===== src/rtl/fetch_stage.sv =====
// Instruction-fetch stage: PC, imem request/ack handshake, one-entry hold buffer and IF/ID register.
// Redirects that arrive while a fetch is outstanding squash that fetch's data when it returns.
module fetch_stage #(
    parameter int                ADDR_W   = 32,
    parameter logic [ADDR_W-1:0] RESET_PC = {ADDR_W{1'b0}}
) (
    input  logic              clk,
    input  logic              reset,
    output logic              imem_req,
    output logic [ADDR_W-1:0] imem_addr,
    input  logic              imem_ack,
    input  logic [31:0]       imem_rdata,
    input  logic              stall,
    input  logic              flush,
    input  logic              branch_taken,
    input  logic [ADDR_W-1:0] branch_target,
    output logic              id_valid,
    output logic [31:0]       id_instr,
    output logic [ADDR_W-1:0] id_pc,
    output logic [5:0]        id_op,
    output logic [5:0]        id_funct
);

    typedef enum logic [1:0] {
        ST_RUN    = 2'd0,
        ST_HOLD   = 2'd1,
        ST_SQUASH = 2'd2
    } state_t;

    state_t            state_r, state_s;
    logic [ADDR_W-1:0] pc_r, pc_s;
    logic [ADDR_W-1:0] saved_target_r, saved_target_s;
    logic [31:0]       hold_instr_r, hold_instr_s;
    logic [ADDR_W-1:0] hold_pc_r, hold_pc_s;
    logic              id_valid_r, id_valid_s;
    logic [31:0]       id_instr_r, id_instr_s;
    logic [ADDR_W-1:0] id_pc_r, id_pc_s;
    logic              req_armed_r;
    logic              ack_s;
    logic [ADDR_W-1:0] target_s;
    logic [ADDR_W-1:0] pc_inc_s;

    // The request stays low for the first cycle after reset so a stale ack cannot be taken.
    assign imem_req  = req_armed_r && !reset && (state_r != ST_HOLD);
    assign imem_addr = pc_r;
    assign ack_s     = imem_ack && imem_req;
    assign target_s  = {branch_target[ADDR_W-1:2], 2'b00};
    assign pc_inc_s  = pc_r + {{(ADDR_W-3){1'b0}}, 3'd4};

    assign id_valid  = id_valid_r;
    assign id_instr  = id_instr_r;
    assign id_pc     = id_pc_r;
    assign id_op     = id_instr_r[31:26];
    assign id_funct  = id_instr_r[5:0];

    // Next-state and datapath decisions for the fetch FSM.
    always_comb begin
        state_s        = state_r;
        pc_s           = pc_r;
        saved_target_s = saved_target_r;
        hold_instr_s   = hold_instr_r;
        hold_pc_s      = hold_pc_r;
        id_valid_s     = id_valid_r;
        id_instr_s     = id_instr_r;
        id_pc_s        = id_pc_r;
        case (state_r)
            ST_RUN: begin
                if (ack_s) begin
                    if (branch_taken) begin
                        pc_s       = target_s;
                        id_valid_s = 1'b0;
                    end else if (!id_valid_r || !stall) begin
                        pc_s = pc_inc_s;
                        if (flush) begin
                            id_valid_s = 1'b0;
                        end else begin
                            id_instr_s = imem_rdata;
                            id_pc_s    = pc_r;
                            id_valid_s = 1'b1;
                        end
                    end else begin
                        pc_s         = pc_inc_s;
                        hold_instr_s = imem_rdata;
                        hold_pc_s    = pc_r;
                        if (flush) begin
                            id_valid_s = 1'b0;
                        end else begin
                            state_s = ST_HOLD;
                        end
                    end
                end else if (branch_taken) begin
                    id_valid_s = 1'b0;
                    if (imem_req) begin
                        saved_target_s = target_s;
                        state_s        = ST_SQUASH;
                    end else begin
                        // Nothing outstanding, so the redirect can be applied directly.
                        pc_s = target_s;
                    end
                end else if (flush || (id_valid_r && !stall)) begin
                    id_valid_s = 1'b0;
                end else begin
                    id_valid_s = id_valid_r;
                end
            end
            ST_HOLD: begin
                if (branch_taken) begin
                    pc_s       = target_s;
                    id_valid_s = 1'b0;
                    state_s    = ST_RUN;
                end else if (flush) begin
                    id_valid_s = 1'b0;
                    state_s    = ST_RUN;
                end else if (!stall) begin
                    id_instr_s = hold_instr_r;
                    id_pc_s    = hold_pc_r;
                    id_valid_s = 1'b1;
                    state_s    = ST_RUN;
                end else begin
                    state_s = ST_HOLD;
                end
            end
            ST_SQUASH: begin
                id_valid_s = 1'b0;
                if (ack_s) begin
                    pc_s    = branch_taken ? target_s : saved_target_r;
                    state_s = ST_RUN;
                end else if (branch_taken) begin
                    saved_target_s = target_s;
                end else begin
                    saved_target_s = saved_target_r;
                end
            end
            default: begin
                state_s    = ST_RUN;
                id_valid_s = 1'b0;
            end
        endcase
    end

    // State and pipeline registers with synchronous reset.
    always_ff @(posedge clk) begin
        if (reset) begin
            state_r        <= ST_RUN;
            pc_r           <= RESET_PC;
            saved_target_r <= {ADDR_W{1'b0}};
            hold_instr_r   <= 32'd0;
            hold_pc_r      <= {ADDR_W{1'b0}};
            id_valid_r     <= 1'b0;
            id_instr_r     <= 32'd0;
            id_pc_r        <= {ADDR_W{1'b0}};
            req_armed_r    <= 1'b0;
        end else begin
            state_r        <= state_s;
            pc_r           <= pc_s;
            saved_target_r <= saved_target_s;
            hold_instr_r   <= hold_instr_s;
            hold_pc_r      <= hold_pc_s;
            id_valid_r     <= id_valid_s;
            id_instr_r     <= id_instr_s;
            id_pc_r        <= id_pc_s;
            req_armed_r    <= 1'b1;
        end
    end

endmodule

===== config.mk =====
export PLATFORM = asap7
export DESIGN_NAME = fetch_stage
export DESIGN_NICKNAME = d
export VERILOG_FILES = /design/src/rtl/fetch_stage.sv
export SDC_FILE = /design/constraint.sdc
export NUM_CORES = 1
export LEC_CHECK = 0
export BUFFER_PORTS_ARGS = -buffer_cell BUFx2_ASAP7_75t_R
export CORE_MARGIN = 0.75
export CORE_UTILIZATION = 50
export CORNER = WC
export CTS_CLUSTER_DIAMETER = 50
export DETAILED_ROUTE_END_ITERATION = 8
export PLACE_DENSITY_LB_ADDON = 0.2
export SETUP_SLACK_MARGIN = 15.0
export SLEW_MARGIN = 5
export SYNTH_ARGS = -nofsm -noshare
export SYNTH_HDL_FRONTEND = slang
export SYNTH_SLANG_ARGS = --single-unit

===== constraint.sdc =====
# times in ps, capacitances in fF
create_clock -name clk -period 630 [get_ports clk]
set_clock_uncertainty 15 [all_clocks]
set_input_delay 31.5 -clock clk [delete_from_list [all_inputs] [get_ports clk]]
set_output_delay 31.5 -clock clk [all_outputs]
set_load 1 [all_outputs]

## After elaboration in Yosys (flattened, before gate mapping)

Index checks and enable logic that the tools add are counted.

- Word-level logic and storage cells: 108
- Register bits after elaboration: 196

- Muxes and demuxes: 52
- Reductions and logical operators: 19
- Eq/ne operators: 25
- Bitwise gates (word level): 2
- $add $sub $neg: 1

Operator list:

| cell | number |
|---|---|
| $mux W32 | 25 |
| $pmux W32 S2 | 3 |
| $pmux W32 S3 | 1 |
| $add A32 B3 Y32 const B | 1 |
| $ne A2 B2 Y1 const B | 13 |
| $ne A3 B3 Y1 const B | 6 |
| $mux W1 | 14 |
| $mux W2 | 7 |
| $reduce_and A5 Y1 | 2 |
| $ne A4 B4 Y1 const B | 2 |
| $reduce_and A8 Y1 | 1 |
| $pmux W2 S3 | 1 |
| $reduce_and A6 Y1 | 1 |
| $ne A5 B5 Y1 const B | 1 |
| $logic_and A1 B1 Y1 | 4 |
| $reduce_and A4 Y1 | 1 |
| $reduce_bool A2 Y1 | 2 |
| $logic_not A1 Y1 | 3 |
| $reduce_and A3 Y1 | 1 |
| $reduce_bool A3 Y1 | 1 |
| $eq A2 B1 Y1 const B | 1 |
| $eq A2 B2 Y1 const B | 1 |
| $logic_not A2 Y1 | 1 |
| $logic_or A1 B1 Y1 | 2 |
| other kinds (3) | 4 |

## Longest topological paths before layout

Gate-level depths: netlist of the first run.

- Depth after elaboration: 7
- Mapped depth: 10
- Mapped depth without buffers: 5

## Worst setup path before layout of the first run

Ideal clock, no wire load.

- Path type: flip-flop to flip-flop
- Start point: reg state_r[0]
- End point: reg pc_r[27], in the netlist imem_addr[27]
- Data required time: 586.8 ps
- Path slack: 148.2 ps
- Period minus slack after synthesis: 481.8 ps
- Buffers on the path: 3
- Stages on the path, launching flop included: 9
- Data arrival time: 438.7 ps
- Path through: DFFHQNx1 > INVx1 > BUFx2 > OR3x1 > NAND2x1 > BUFx3 > BUFx3 > OA21x2 > OA21x2

- Longest elaborated chain between the ends: 5

RTL lines:

| what | line | source |
|---|---|---|
| start: declaration | 30 | `state_t state_r, state_s;` |
| start signal: assignment | 154 | `state_r <= state_s;` |
| $ne A2 B1 Y1 | 44 | `assign imem_req = req_armed_r && !reset && (state_r != ST_HOLD);` |
| $logic_and A1 B1 Y1 | 44 |  |
| $logic_and A1 B1 Y1 | 46 | `assign ack_s = imem_ack && imem_req;` |
| $ne A3 B3 Y1 (no line) (tied with other cells) | n/a |  |
| $reduce_and A5 Y1 (no line) or $pmux W32 S3 (tied branches) | n/a |  |
| end signal: assignment | 155 | `pc_r <= pc_s;` |
| end: declaration | 31 | `logic [ADDR_W-1:0] pc_r, pc_s;` |

Parallel ways exist; a longest one is shown, timed or not.
A chain may end at the register's enable or synchronous reset.

## Worst setup path after layout of the first run

- Start point: reg state_r[1]
- End point: reg pc_r[21], in the netlist imem_addr[21]

The elaborated chain is that of the path after synthesis.

==> metrics.csv, run 1 <==
metric,value,unit
Yosys top cell by area,DFFHQNx1,
post-detailed-routing wire length,3270,µm
worst hold margin,4.76,ps
final worst path period share,93.9,%
max_slew headroom,25.3,%
detailed placer's ending HPWL,2200,µm
upper clock frequency limit,1690,MHz
wire length of the first global-routing pass,5080,µm
post-cts repair resize count,0,
area of the core,311,µm²
share of power burned in the clock network,35.9,%
stage delay of the slowest cell on the critical path,145,ps
routability congestion estimate,0.587,
final-layout fill cell count,1697,
clock tree root buffer cell,BUFx4,
Leakage Power,2400,nW
unrepaired setup endpoints after global routing,no,
Avg Inst Size Synth,0.120,µm²
"Worst Path Class, Setup",flop to flop,
Routed WL per cell,2.03,µm
total net switching power,0.174,mW
clock latency on the worst-skew pair,129,ps
io pins,180,
result of the run,"complete, no violations",
x dimension of the die,19.2,µm
switching share of power,25.7,%
number of DRC violations after detailed routing,0,
combinational power share,17.0,%
internal power,0.502,mW
placed instance area,156,µm²
vias,11700,
"Min Clock Period, post-route",592,ps
Post-CTS Setup Bufs,0,
cts-stage hold buffer count,200,
synthesized cell area,157,µm²
number of global-route vias before repair,10400,
synth warn,1,
Antenna Nets Post-Route,0,
area delta synth->final,12.7,%
startpoint of the worst register-to-register path,state_r[1],
Peak supply drop,0.00155,V
worst setup timing slack at the placement stage,50.0,ps
ratio of routed vias to standard cells,7.26,
setup slack on the worst flop-to-flop path,38,ps
total count of hold-check failures in the final report,0,
share of post-route cells with drive strength above 1,49.2,%
count of inserted antenna diode cells,0,
Die Ht,19.2,µm
H-tree levels,4,
Yosys top cell area share,36.4,%
fin util,57.0,%
clk sinks,196,
Crit-path slowest cell,DFFHQNx1,
total non-filler cell area in the finished layout,177,µm²
measured slew at the worst slew-check pin,239,ps
largest net degree at the start of global routing,91,
Bufs and invs on worst path,3,
detailed-routing iteration count for the pre-antenna-repair pass,4,
Setup Viol. Count Final,0,
reg2reg path depth,7,
Total GRT Usage,10.6,%
clock slew at reported path FFs,28,ps
power density over the cells,3830,mW/mm²
number of placement rows,65,
top cell family by delay on the critical path,compound AO/OA/AOI/OAI gates,
number of cells on the critical path,7,
Max Root-Sink Buffers,2,
net count of the finished layout,1541,
flip-flop and latch count after synthesis,196,
reg-to-reg critical path endpoint,imem_addr[21],
buffers added on ports,177,
Die Footprint,370,µm²
type of element capturing the critical path,flop,
number of max-capacitance violations reported,0,
cell types occupying the most area after synthesis,"DFFHQNx1 (36%), OA211x2 (13%), BUFx2 (11%), NAND2x1 (9.6%), AO21x1 (4.6%)",
synthesized netlist cell count,1309,
cell chain of the critical path,"BUFx2, AO211x2, BUFx2, OA21x2, AOI211x1, BUFx2, AOI211x1",
type of the most critical hold path,input pin to flop,
beginning of the critical path,state_r[1],
data arrival time of the critical path,678,ps
timing endpoint of the critical path,imem_addr[21],
required time of the critical path,716,ps
number of DRC violations after detailed-routing iteration 0,309,
setup tns final,0,ps
sequential-to-total area share from yosys stat,36.4,%
portion of total power attributed to sequential cells,47.1,%
TritonCTS clock tree,done,
crit start category,flop,
global route overflow,0,
synth unique cells,36,
maximum fanout along the worst path,27,
Max Transition Viols Final,0,
worst path setup slack after routing,38.4,ps
Post-Synthesis Net Count,1379,
number of buffers inserted during clock tree synthesis,17,
cell repeated most along the worst path,BUFx2,
starting utilization of the core area,50.6,%
-- worst min-delay path by stage --
stage,from,end,slack [ps],depth (start not counted)
after floorplan,branch_target[21],imem_addr[21],34,2
after global placement,reset,imem_addr[1],65,2
after detailed placement,reset,imem_addr[1],66,2
after CTS,imem_ack,state_r[1],0.3,6
after global routing,imem_ack,state_r[1],0.6,6
final,imem_ack,state_r[1],5,6
-- per-stage QoR --
stage / cells / power (mW)
2_1_floorplan: 1309 / 0.414
3_3_place_gp: 1378 / 0.429
3_5_place_dp: 1378 / 0.430
4_1_cts: 1610 / 0.681
5_1_grt: 1614 / 0.696
6_report: 1614 / 0.679
-- placed cells by master, fill, tap and decap left out, types with 18 or more instances in the layout --
cell,netlist,layout
OR3x1,18,18
OA211x2,174,174
DFFHQNx1,196,196
NAND2x1,172,172
OR4x1,20,20
BUFx2,238,399
OA21x2,69,69
INVx1,133,132
AO21x1,82,82
NOR2x1,48,48
-- routing by layer --
metal | global-route usage, % | vias up | routed length [µm]
M7 | 0 | - | 0
M4 | 2.21 | 117 | 289
M6 | 0 | 0 | 0
M2 | 27.6 | 6321 | 1420
M5 | 2.22 | 0 | 75
M1 | - | 4633 | -
M3 | 19.7 | 644 | 1490
-- registers in the layout, indices dropped and copies added (netlist names) --
signal          flops
state_r             2
id_valid            1
saved_target_r     32
id_pc              32
hold_pc_r          32
hold_instr_r       32
id_instr           32
req_armed_r         1
imem_addr          32
-- cell usage after synthesis, drive strengths merged --
| library cell | instances |
|---|---|
| OA221 | 1 |
| DFFHQN | 196 |
| AND4 | 3 |
| OR3 | 18 |
| AOI211 | 4 |
| AO21 | 82 |
| AO22 | 3 |
| NAND3 | 1 |
| AO211 | 2 |
| AO221 | 16 |
| AOI21 | 10 |
| INV | 133 |
| OR2 | 10 |
| NOR3 | 1 |
| BUF | 274 |
| OA31 | 3 |
| AND2 | 11 |
| AO32 | 18 |
| AOI221 | 4 |
| NAND2 | 173 |
| AOI22 | 3 |
| AND3 | 8 |
| XOR2 | 2 |
| OR5 | 7 |
| OR4 | 20 |
| OAI21 | 9 |
| OA211 | 174 |
| NOR2 | 48 |
| AO222 | 4 |
| OA21 | 69 |
| XNOR2 | 1 |
| AO31 | 1 |
-- area by class of cell --
| cell class | count | area [µm²] | share of cell area, % |
|---|---|---|---|
| Clock buffer | 23 | 4.75 | 2.68 |
| Clock inverter | 9 | 1.18 | 0.667 |
| Inverter | 133 | 5.86 | 3.31 |
| Multi-Input combinational cell | 706 | 73.3 | 41.4 |
| Sequential cell | 196 | 57.2 | 32.3 |
| Tap cell | 130 | 3.79 | 2.14 |
| Timing Repair Buffer | 417 | 31.1 | 17.6 |
-- worst min-delay path, delay by kind of cell --
kind	cells	cell delay (ps)
simple gates	2	35
buf+inv	4	102
-- logic make-up after synthesis --
| family | synth area share [%] |
|---|---|
| xor+xnor | 0.306 |
| compound gates | 29.1 |
| simple gates | 17.2 |
| buf+inv | 17.0 |
| flops | 36.4 |
-- power groups by stage --
stage | clock network (mW) | logic (mW) | registers, mW
3_3_place_gp | 0 | 0.0992 | 0.330
5_1_grt | 0.254 | 0.121 | 0.320
4_1_cts | 0.247 | 0.115 | 0.320
3_5_place_dp | 0 | 0.0995 | 0.330
2_1_floorplan | 0 | 0.0855 | 0.329
6_report | 0.244 | 0.115 | 0.320
(Power assumes the default switching activity.)
==> inputs of run 2 (changes only) <==
- BUFFER_PORTS_ARGS: -buffer_cell BUFx2_ASAP7_75t_R -> -buffer_cell BUFx4_ASAP7_75t_R
==> run 2 against run 1 <==
Compared with the run above:
- register-to-register slack better by 8 ps
- combinational power is 9.6% higher
- sequential power is essentially flat
- flip-flop and latch count unchanged
- largest cell class unchanged
==> metrics.csv, run 2 (synthesized netlist as in run 1, its figures left out) <==
metric,value,unit
result of the run,"complete, no violations",
x dimension of the die,19.2,µm
detailed placer's ending HPWL,2190,µm
required time of the critical path,721,ps
share of post-route cells with drive strength above 1,48.8,%
starting utilization of the core area,50.6,%
Max Transition Viols Final,0,
total non-filler cell area in the finished layout,181,µm²
TritonCTS clock tree,done,
number of DRC violations after detailed routing,0,
"Worst Path Class, Setup",flop to flop,
crit start category,flop,
maximum fanout along the worst path,15,
"commonest cells after routing, fill and taps aside","BUFx2 (215), DFFHQNx1 (195), BUFx4 (178)",
net count of the finished layout,1527,
io pins,180,
number of placement rows,65,
H-tree levels,4,
Post-CTS Setup Bufs,0,
Total GRT Usage,10.7,%
upper clock frequency limit,1710,MHz
Max Root-Sink Buffers,2,
vias,11600,
buffers added on ports,177,
ratio of routed vias to standard cells,7.25,
total count of hold-check failures in the final report,0,
post-detailed-routing wire length,3300,µm
number of DRC violations after detailed-routing iteration 0,310,
largest net degree at the start of global routing,99,
area of the core,311,µm²
number of global-route vias before repair,10300,
setup tns final,0,ps
unrepaired setup endpoints after global routing,no,
type of the most critical hold path,input pin to flop,
wire length of the first global-routing pass,5120,µm
global route overflow,0,
clock latency on the worst-skew pair,129,ps
Leakage Power,2570,nW
number of max-capacitance violations reported,0,
count of inserted antenna diode cells,0,
type of element capturing the critical path,flop,
Peak supply drop,0.00176,V
clock slew at reported path FFs,26,ps
Routed WL per cell,2.06,µm
Antenna Nets Post-Route,0,
power density over the cells,3820,mW/mm²
"Min Clock Period, post-route",583,ps
placed instance area,161,µm²
Die Footprint,370,µm²
final worst path period share,92.6,%
data arrival time of the critical path,674,ps
measured slew at the worst slew-check pin,246,ps
area delta synth->final,15.3,%
"commonest non-fill, non-tap cell in the layout",BUFx2,
routability congestion estimate,0.572,
clock tree root buffer cell,BUFx4,
Setup Viol. Count Final,0,
Die Ht,19.2,µm
clk sinks,196,
detailed-routing iteration count for the pre-antenna-repair pass,4,
number of buffers inserted during clock tree synthesis,17,
max_slew headroom,23.2,%
==> run 2: per-layer routing <==
metal / GRT usage [%] / up-vias / wire length (µm)
M6: 0 / 0 / 0
M2: 27.4 / 6104 / 1350
M5: 2.38 / 0 / 87
M3: 19.7 / 759 / 1490
M7: 0 / - / 0
M4: 3.05 / 129 / 364
M1: - / 4605 / -
==> run 2: path summary, 6_finish.rpt <==
| check | start | endpoint | slack [ps] | cells past startpoint |
|---|---|---|---|---|
| worst max register to register | state_r[1] | imem_addr[21] | 47 | 8 |
| worst min register to register | imem_addr[30] | imem_addr[30] | 69 | 1 |
| worst min-delay path | branch_target[20] | imem_addr[20] | 5 | 4 |
| worst max-delay path | state_r[1] | imem_addr[21] | 47 | 8 |
==> run 2: worst max-delay path, cell delays in order, from the launching register on <==
cell	delay [ps]
DFFHQNx2	137
XNOR2x2	61
AND4x1	108
BUFx3	81
OA21x2	46
AOI211x1	16
BUFx2	44
AOI211x1	19
BUFx2	30
==> run 2: timing repair <==
item	CTS	global route
hold buffers	164	33
setup endpoints to repair	0	1
resized for setup	0	1
hold endpoints to repair	128	37
==> run 2: stage by stage <==
stage	power (mW)	hold slack, ps	instances	utilization, %	setup slack [ps]
2_1_floorplan	0.414	33.7	1309	-	148
3_3_place_gp	0.439	67.5	1371	51.8	68.1
3_5_place_dp	0.439	68.4	1371	51.8	65.1
4_1_cts	0.692	0.0164	1567	57.6	27.3
5_1_grt	0.711	0.0359	1600	58.3	28.7
6_report	0.692	5.44	1600	58.3	46.7
==> run 2: report_power, final <==
part | internal [mW] | leakage (nW) | switching [mW] | total (mW)
Clock | 0.139 | 117 | 0.107 | 0.246
Sequential | 0.310 | 511 | 0.0101 | 0.320
Combinational | 0.0723 | 1940 | 0.0516 | 0.126
Total | 0.521 | 2570 | 0.169 | 0.692
==> run 2: final cells by class <==
cell class                 instances  area (µm²)
sequential                       196        57.2
tap                              130        3.79
clock inverter                     6       0.787
clock buffer                      26        5.23
timing repair buffer             403        35.2
fill                            1675         130
inverter                         133        5.86
multi-input combinational        706        73.3
==> inputs of run 3 (changes only) <==
- ABC_AREA: default -> 1
- SKIP_CTS_REPAIR_TIMING: default -> 1
==> run 3 against run 2 <==
Compared with the run above:
- global-route usage down 0.32 points
- critical path depth unchanged
- synthesized area up 15%
- power up 1.9%
- register-to-register slack worse by 3 ps
- via count up 13%
- utilization up 0.19 points
- setup slack worse by 2.7 ps
- fmax down 0.46%
==> metrics.csv, run 3 <==
metric,value,unit
result of the run,"complete, no violations",
"Worst Path Class, Setup",flop to flop,
detailed placer's ending HPWL,2540,µm
total non-filler cell area in the finished layout,210,µm²
measured slew at the worst slew-check pin,315,ps
global route overflow,0,
H-tree levels,4,
"commonest non-fill, non-tap cell in the layout",NOR2x1,
final-layout fill cell count,1974,
flip-flop and latch count after synthesis,196,
hold path cells,6,
cell repeated most along the worst path,BUFx5,
clk sinks,196,
unrepaired setup endpoints after global routing,no,
final worst path period share,93.0,%
area occupied by registers,57.2,µm²
Routed WL per cell,1.91,µm
post-detailed-routing wire length,3590,µm
placed instance area,195,µm²
number of DRC violations after detailed-routing iteration 0,261,
startpoint of the worst register-to-register path,state_r[0],
max_slew headroom,1.54,%
"commonest cells after routing, fill and taps aside","NOR2x1 (199), DFFHQNx1 (196), BUFx4 (177)",
ys async rst share,0,%
worst setup timing slack at the placement stage,53.3,ps
Peak supply drop,0.00148,V
type of the most critical hold path,input pin to flop,
maximum fanout along the worst path,69,
area delta synth->final,16.2,%
area of the core,358,µm²
synth unique cells,30,
worst hold start,flush,
Die Ht,20.5,µm
Yosys top cell area share,31.7,%
Max Root-Sink Buffers,2,
setup slack on the worst flop-to-flop path,44,ps
net count of the finished layout,1803,
Die Footprint,420,µm²
type of element capturing the critical path,flop,
number of global-route vias before repair,11600,
total power after layout,0.705,mW
clock slew at reported path FFs,26,ps
beginning of the critical path,state_r[0],
synth warn,1,
endpoint of the worst hold-timing path,state_r[0],
io pins,180,
reg2reg path depth,8,
starting utilization of the core area,50.3,%
Leakage Power,2740,nW
routability congestion estimate,0.552,
Yosys top cell by area,DFFHQNx1,
cell chain of the critical path,"INVx3, NAND2x2, BUFx5, BUFx5, NOR2x1, AO21x1, OAI21x1, NOR2x2",
x dimension of the die,20.5,µm
number of DRC violations after detailed routing,0,
Antenna Nets Post-Route,0,
buffers added on ports,177,
stage delay of the slowest cell on the critical path,136,ps
Total GRT Usage,10.4,%
synthesized cell area,180,µm²
cell types occupying the most area after synthesis,"DFFHQNx1 (32%), OAI21x1 (11%), NOR2x1 (9.7%), AOI21x1 (9.2%), AO21x1 (7.8%)",
power density over the cells,3360,mW/mm²
required time of the critical path,733,ps
wire length of the first global-routing pass,5660,µm
Bufs and invs on worst path,3,
clock latency on the worst-skew pair,130,ps
sequential-to-total area share from yosys stat,31.7,%
detailed-routing iteration count for the pre-antenna-repair pass,4,
number of max-capacitance violations reported,0,
ratio of routed vias to standard cells,6.94,
crit start category,flop,
total count of hold-check failures in the final report,0,
clock tree root buffer cell,BUFx4,
largest net degree at the start of global routing,81,
worst path setup slack after routing,44.0,ps
data arrival time of the critical path,689,ps
top cell family by delay on the critical path,buffers and inverters,
synthesized netlist cell count,1500,
TritonCTS clock tree,done,
"Min Clock Period, post-route",586,ps
Post-Synthesis Net Count,1570,
most frequent cells after synthesis,"NOR2x1 (199), DFFHQNx1 (196), OAI21x1 (172)",
Synth Flop Type,DFFHQNx1,
reg-to-reg critical path endpoint,id_pc[26],
area used by multi-input combinational logic,106,µm²
Max Transition Viols Final,0,
vias,13100,
Crit-path slowest cell,BUFx5,
fin util,58.5,%
Setup Viol. Count Final,0,
cell with the most instances after synthesis,NOR2x1,
upper clock frequency limit,1710,MHz
number of placement rows,70,
count of inserted antenna diode cells,0,
setup tns final,0,ps
Avg Inst Size Synth,0.120,µm²
share of post-route cells with drive strength above 1,30.7,%
number of buffers inserted during clock tree synthesis,17,
[run 3: worst max path at each step]
stage,endpoint,slack [ps],cells after the start
2_1_floorplan,id_instr[10],132,11
3_3_place_gp,id_pc[20],56,8
3_5_place_dp,id_pc[20],53,8
4_1_cts,id_pc[20],48,8
5_1_grt,id_pc[24],21,10
6_report,id_pc[26],44,8
[run 3: logic make-up after synthesis]
| logic type | after synthesis | share of synthesized area, % |
|---|---|---|
| AO/OA/AOI/OAI | 498 | 29.5 |
| buffers and inverters | 282 | 9.77 |
| flip-flops | 196 | 31.7 |
| AND/OR/NAND/NOR | 513 | 28.1 |
| XOR/XNOR | 11 | 0.978 |
[run 3: layout make-up]
type | count | share of cell area [%]
timing repair buffer | 344 | 14.7
inverter | 152 | 3.26
sequential | 196 | 27.3
tap | 140 | 1.95
multi-input combinational | 1022 | 50.4
clock buffer | 23 | 2.20
clock inverter | 6 | 0.230
[run 3: report_power, final]
part / internal, mW / switching, mW / total (mW)
clock: 0.122 / 0.104 / 0.227
sequential: 0.308 / 0.0152 / 0.324
combinational: 0.0766 / 0.0757 / 0.154
total: 0.507 / 0.195 / 0.705
[run 3: metal layers]
| layer | share of wire (%) | wire length (µm) | global-route usage (%) |
|---|---|---|---|
| M7 | 0 | 0 | 0 |
| M6 | 0 | 0 | 0 |
| M5 | 2.5 | 91 | 2.50 |
| M4 | 6.9 | 248 | 2.14 |
| M3 | 48 | 1730 | 20.1 |
| M2 | 42 | 1520 | 26.0 |
[run 3: tightest hold or removal path, cell delays in order]
cell	delay [ps]
BUFx4	27
INVx1	21
NAND2x1	25
AOI211x1	27
OAI21x1	18
NOR3x1	15
[run 3: metrics by stage]
step                hold WS, ps  cells
floorplan                  29.0   1500
global placement           65.7   1720
detailed placement         66.6   1720
CTS                       -64.0   1749
global route            -0.0902   1883
finish                     2.67   1883
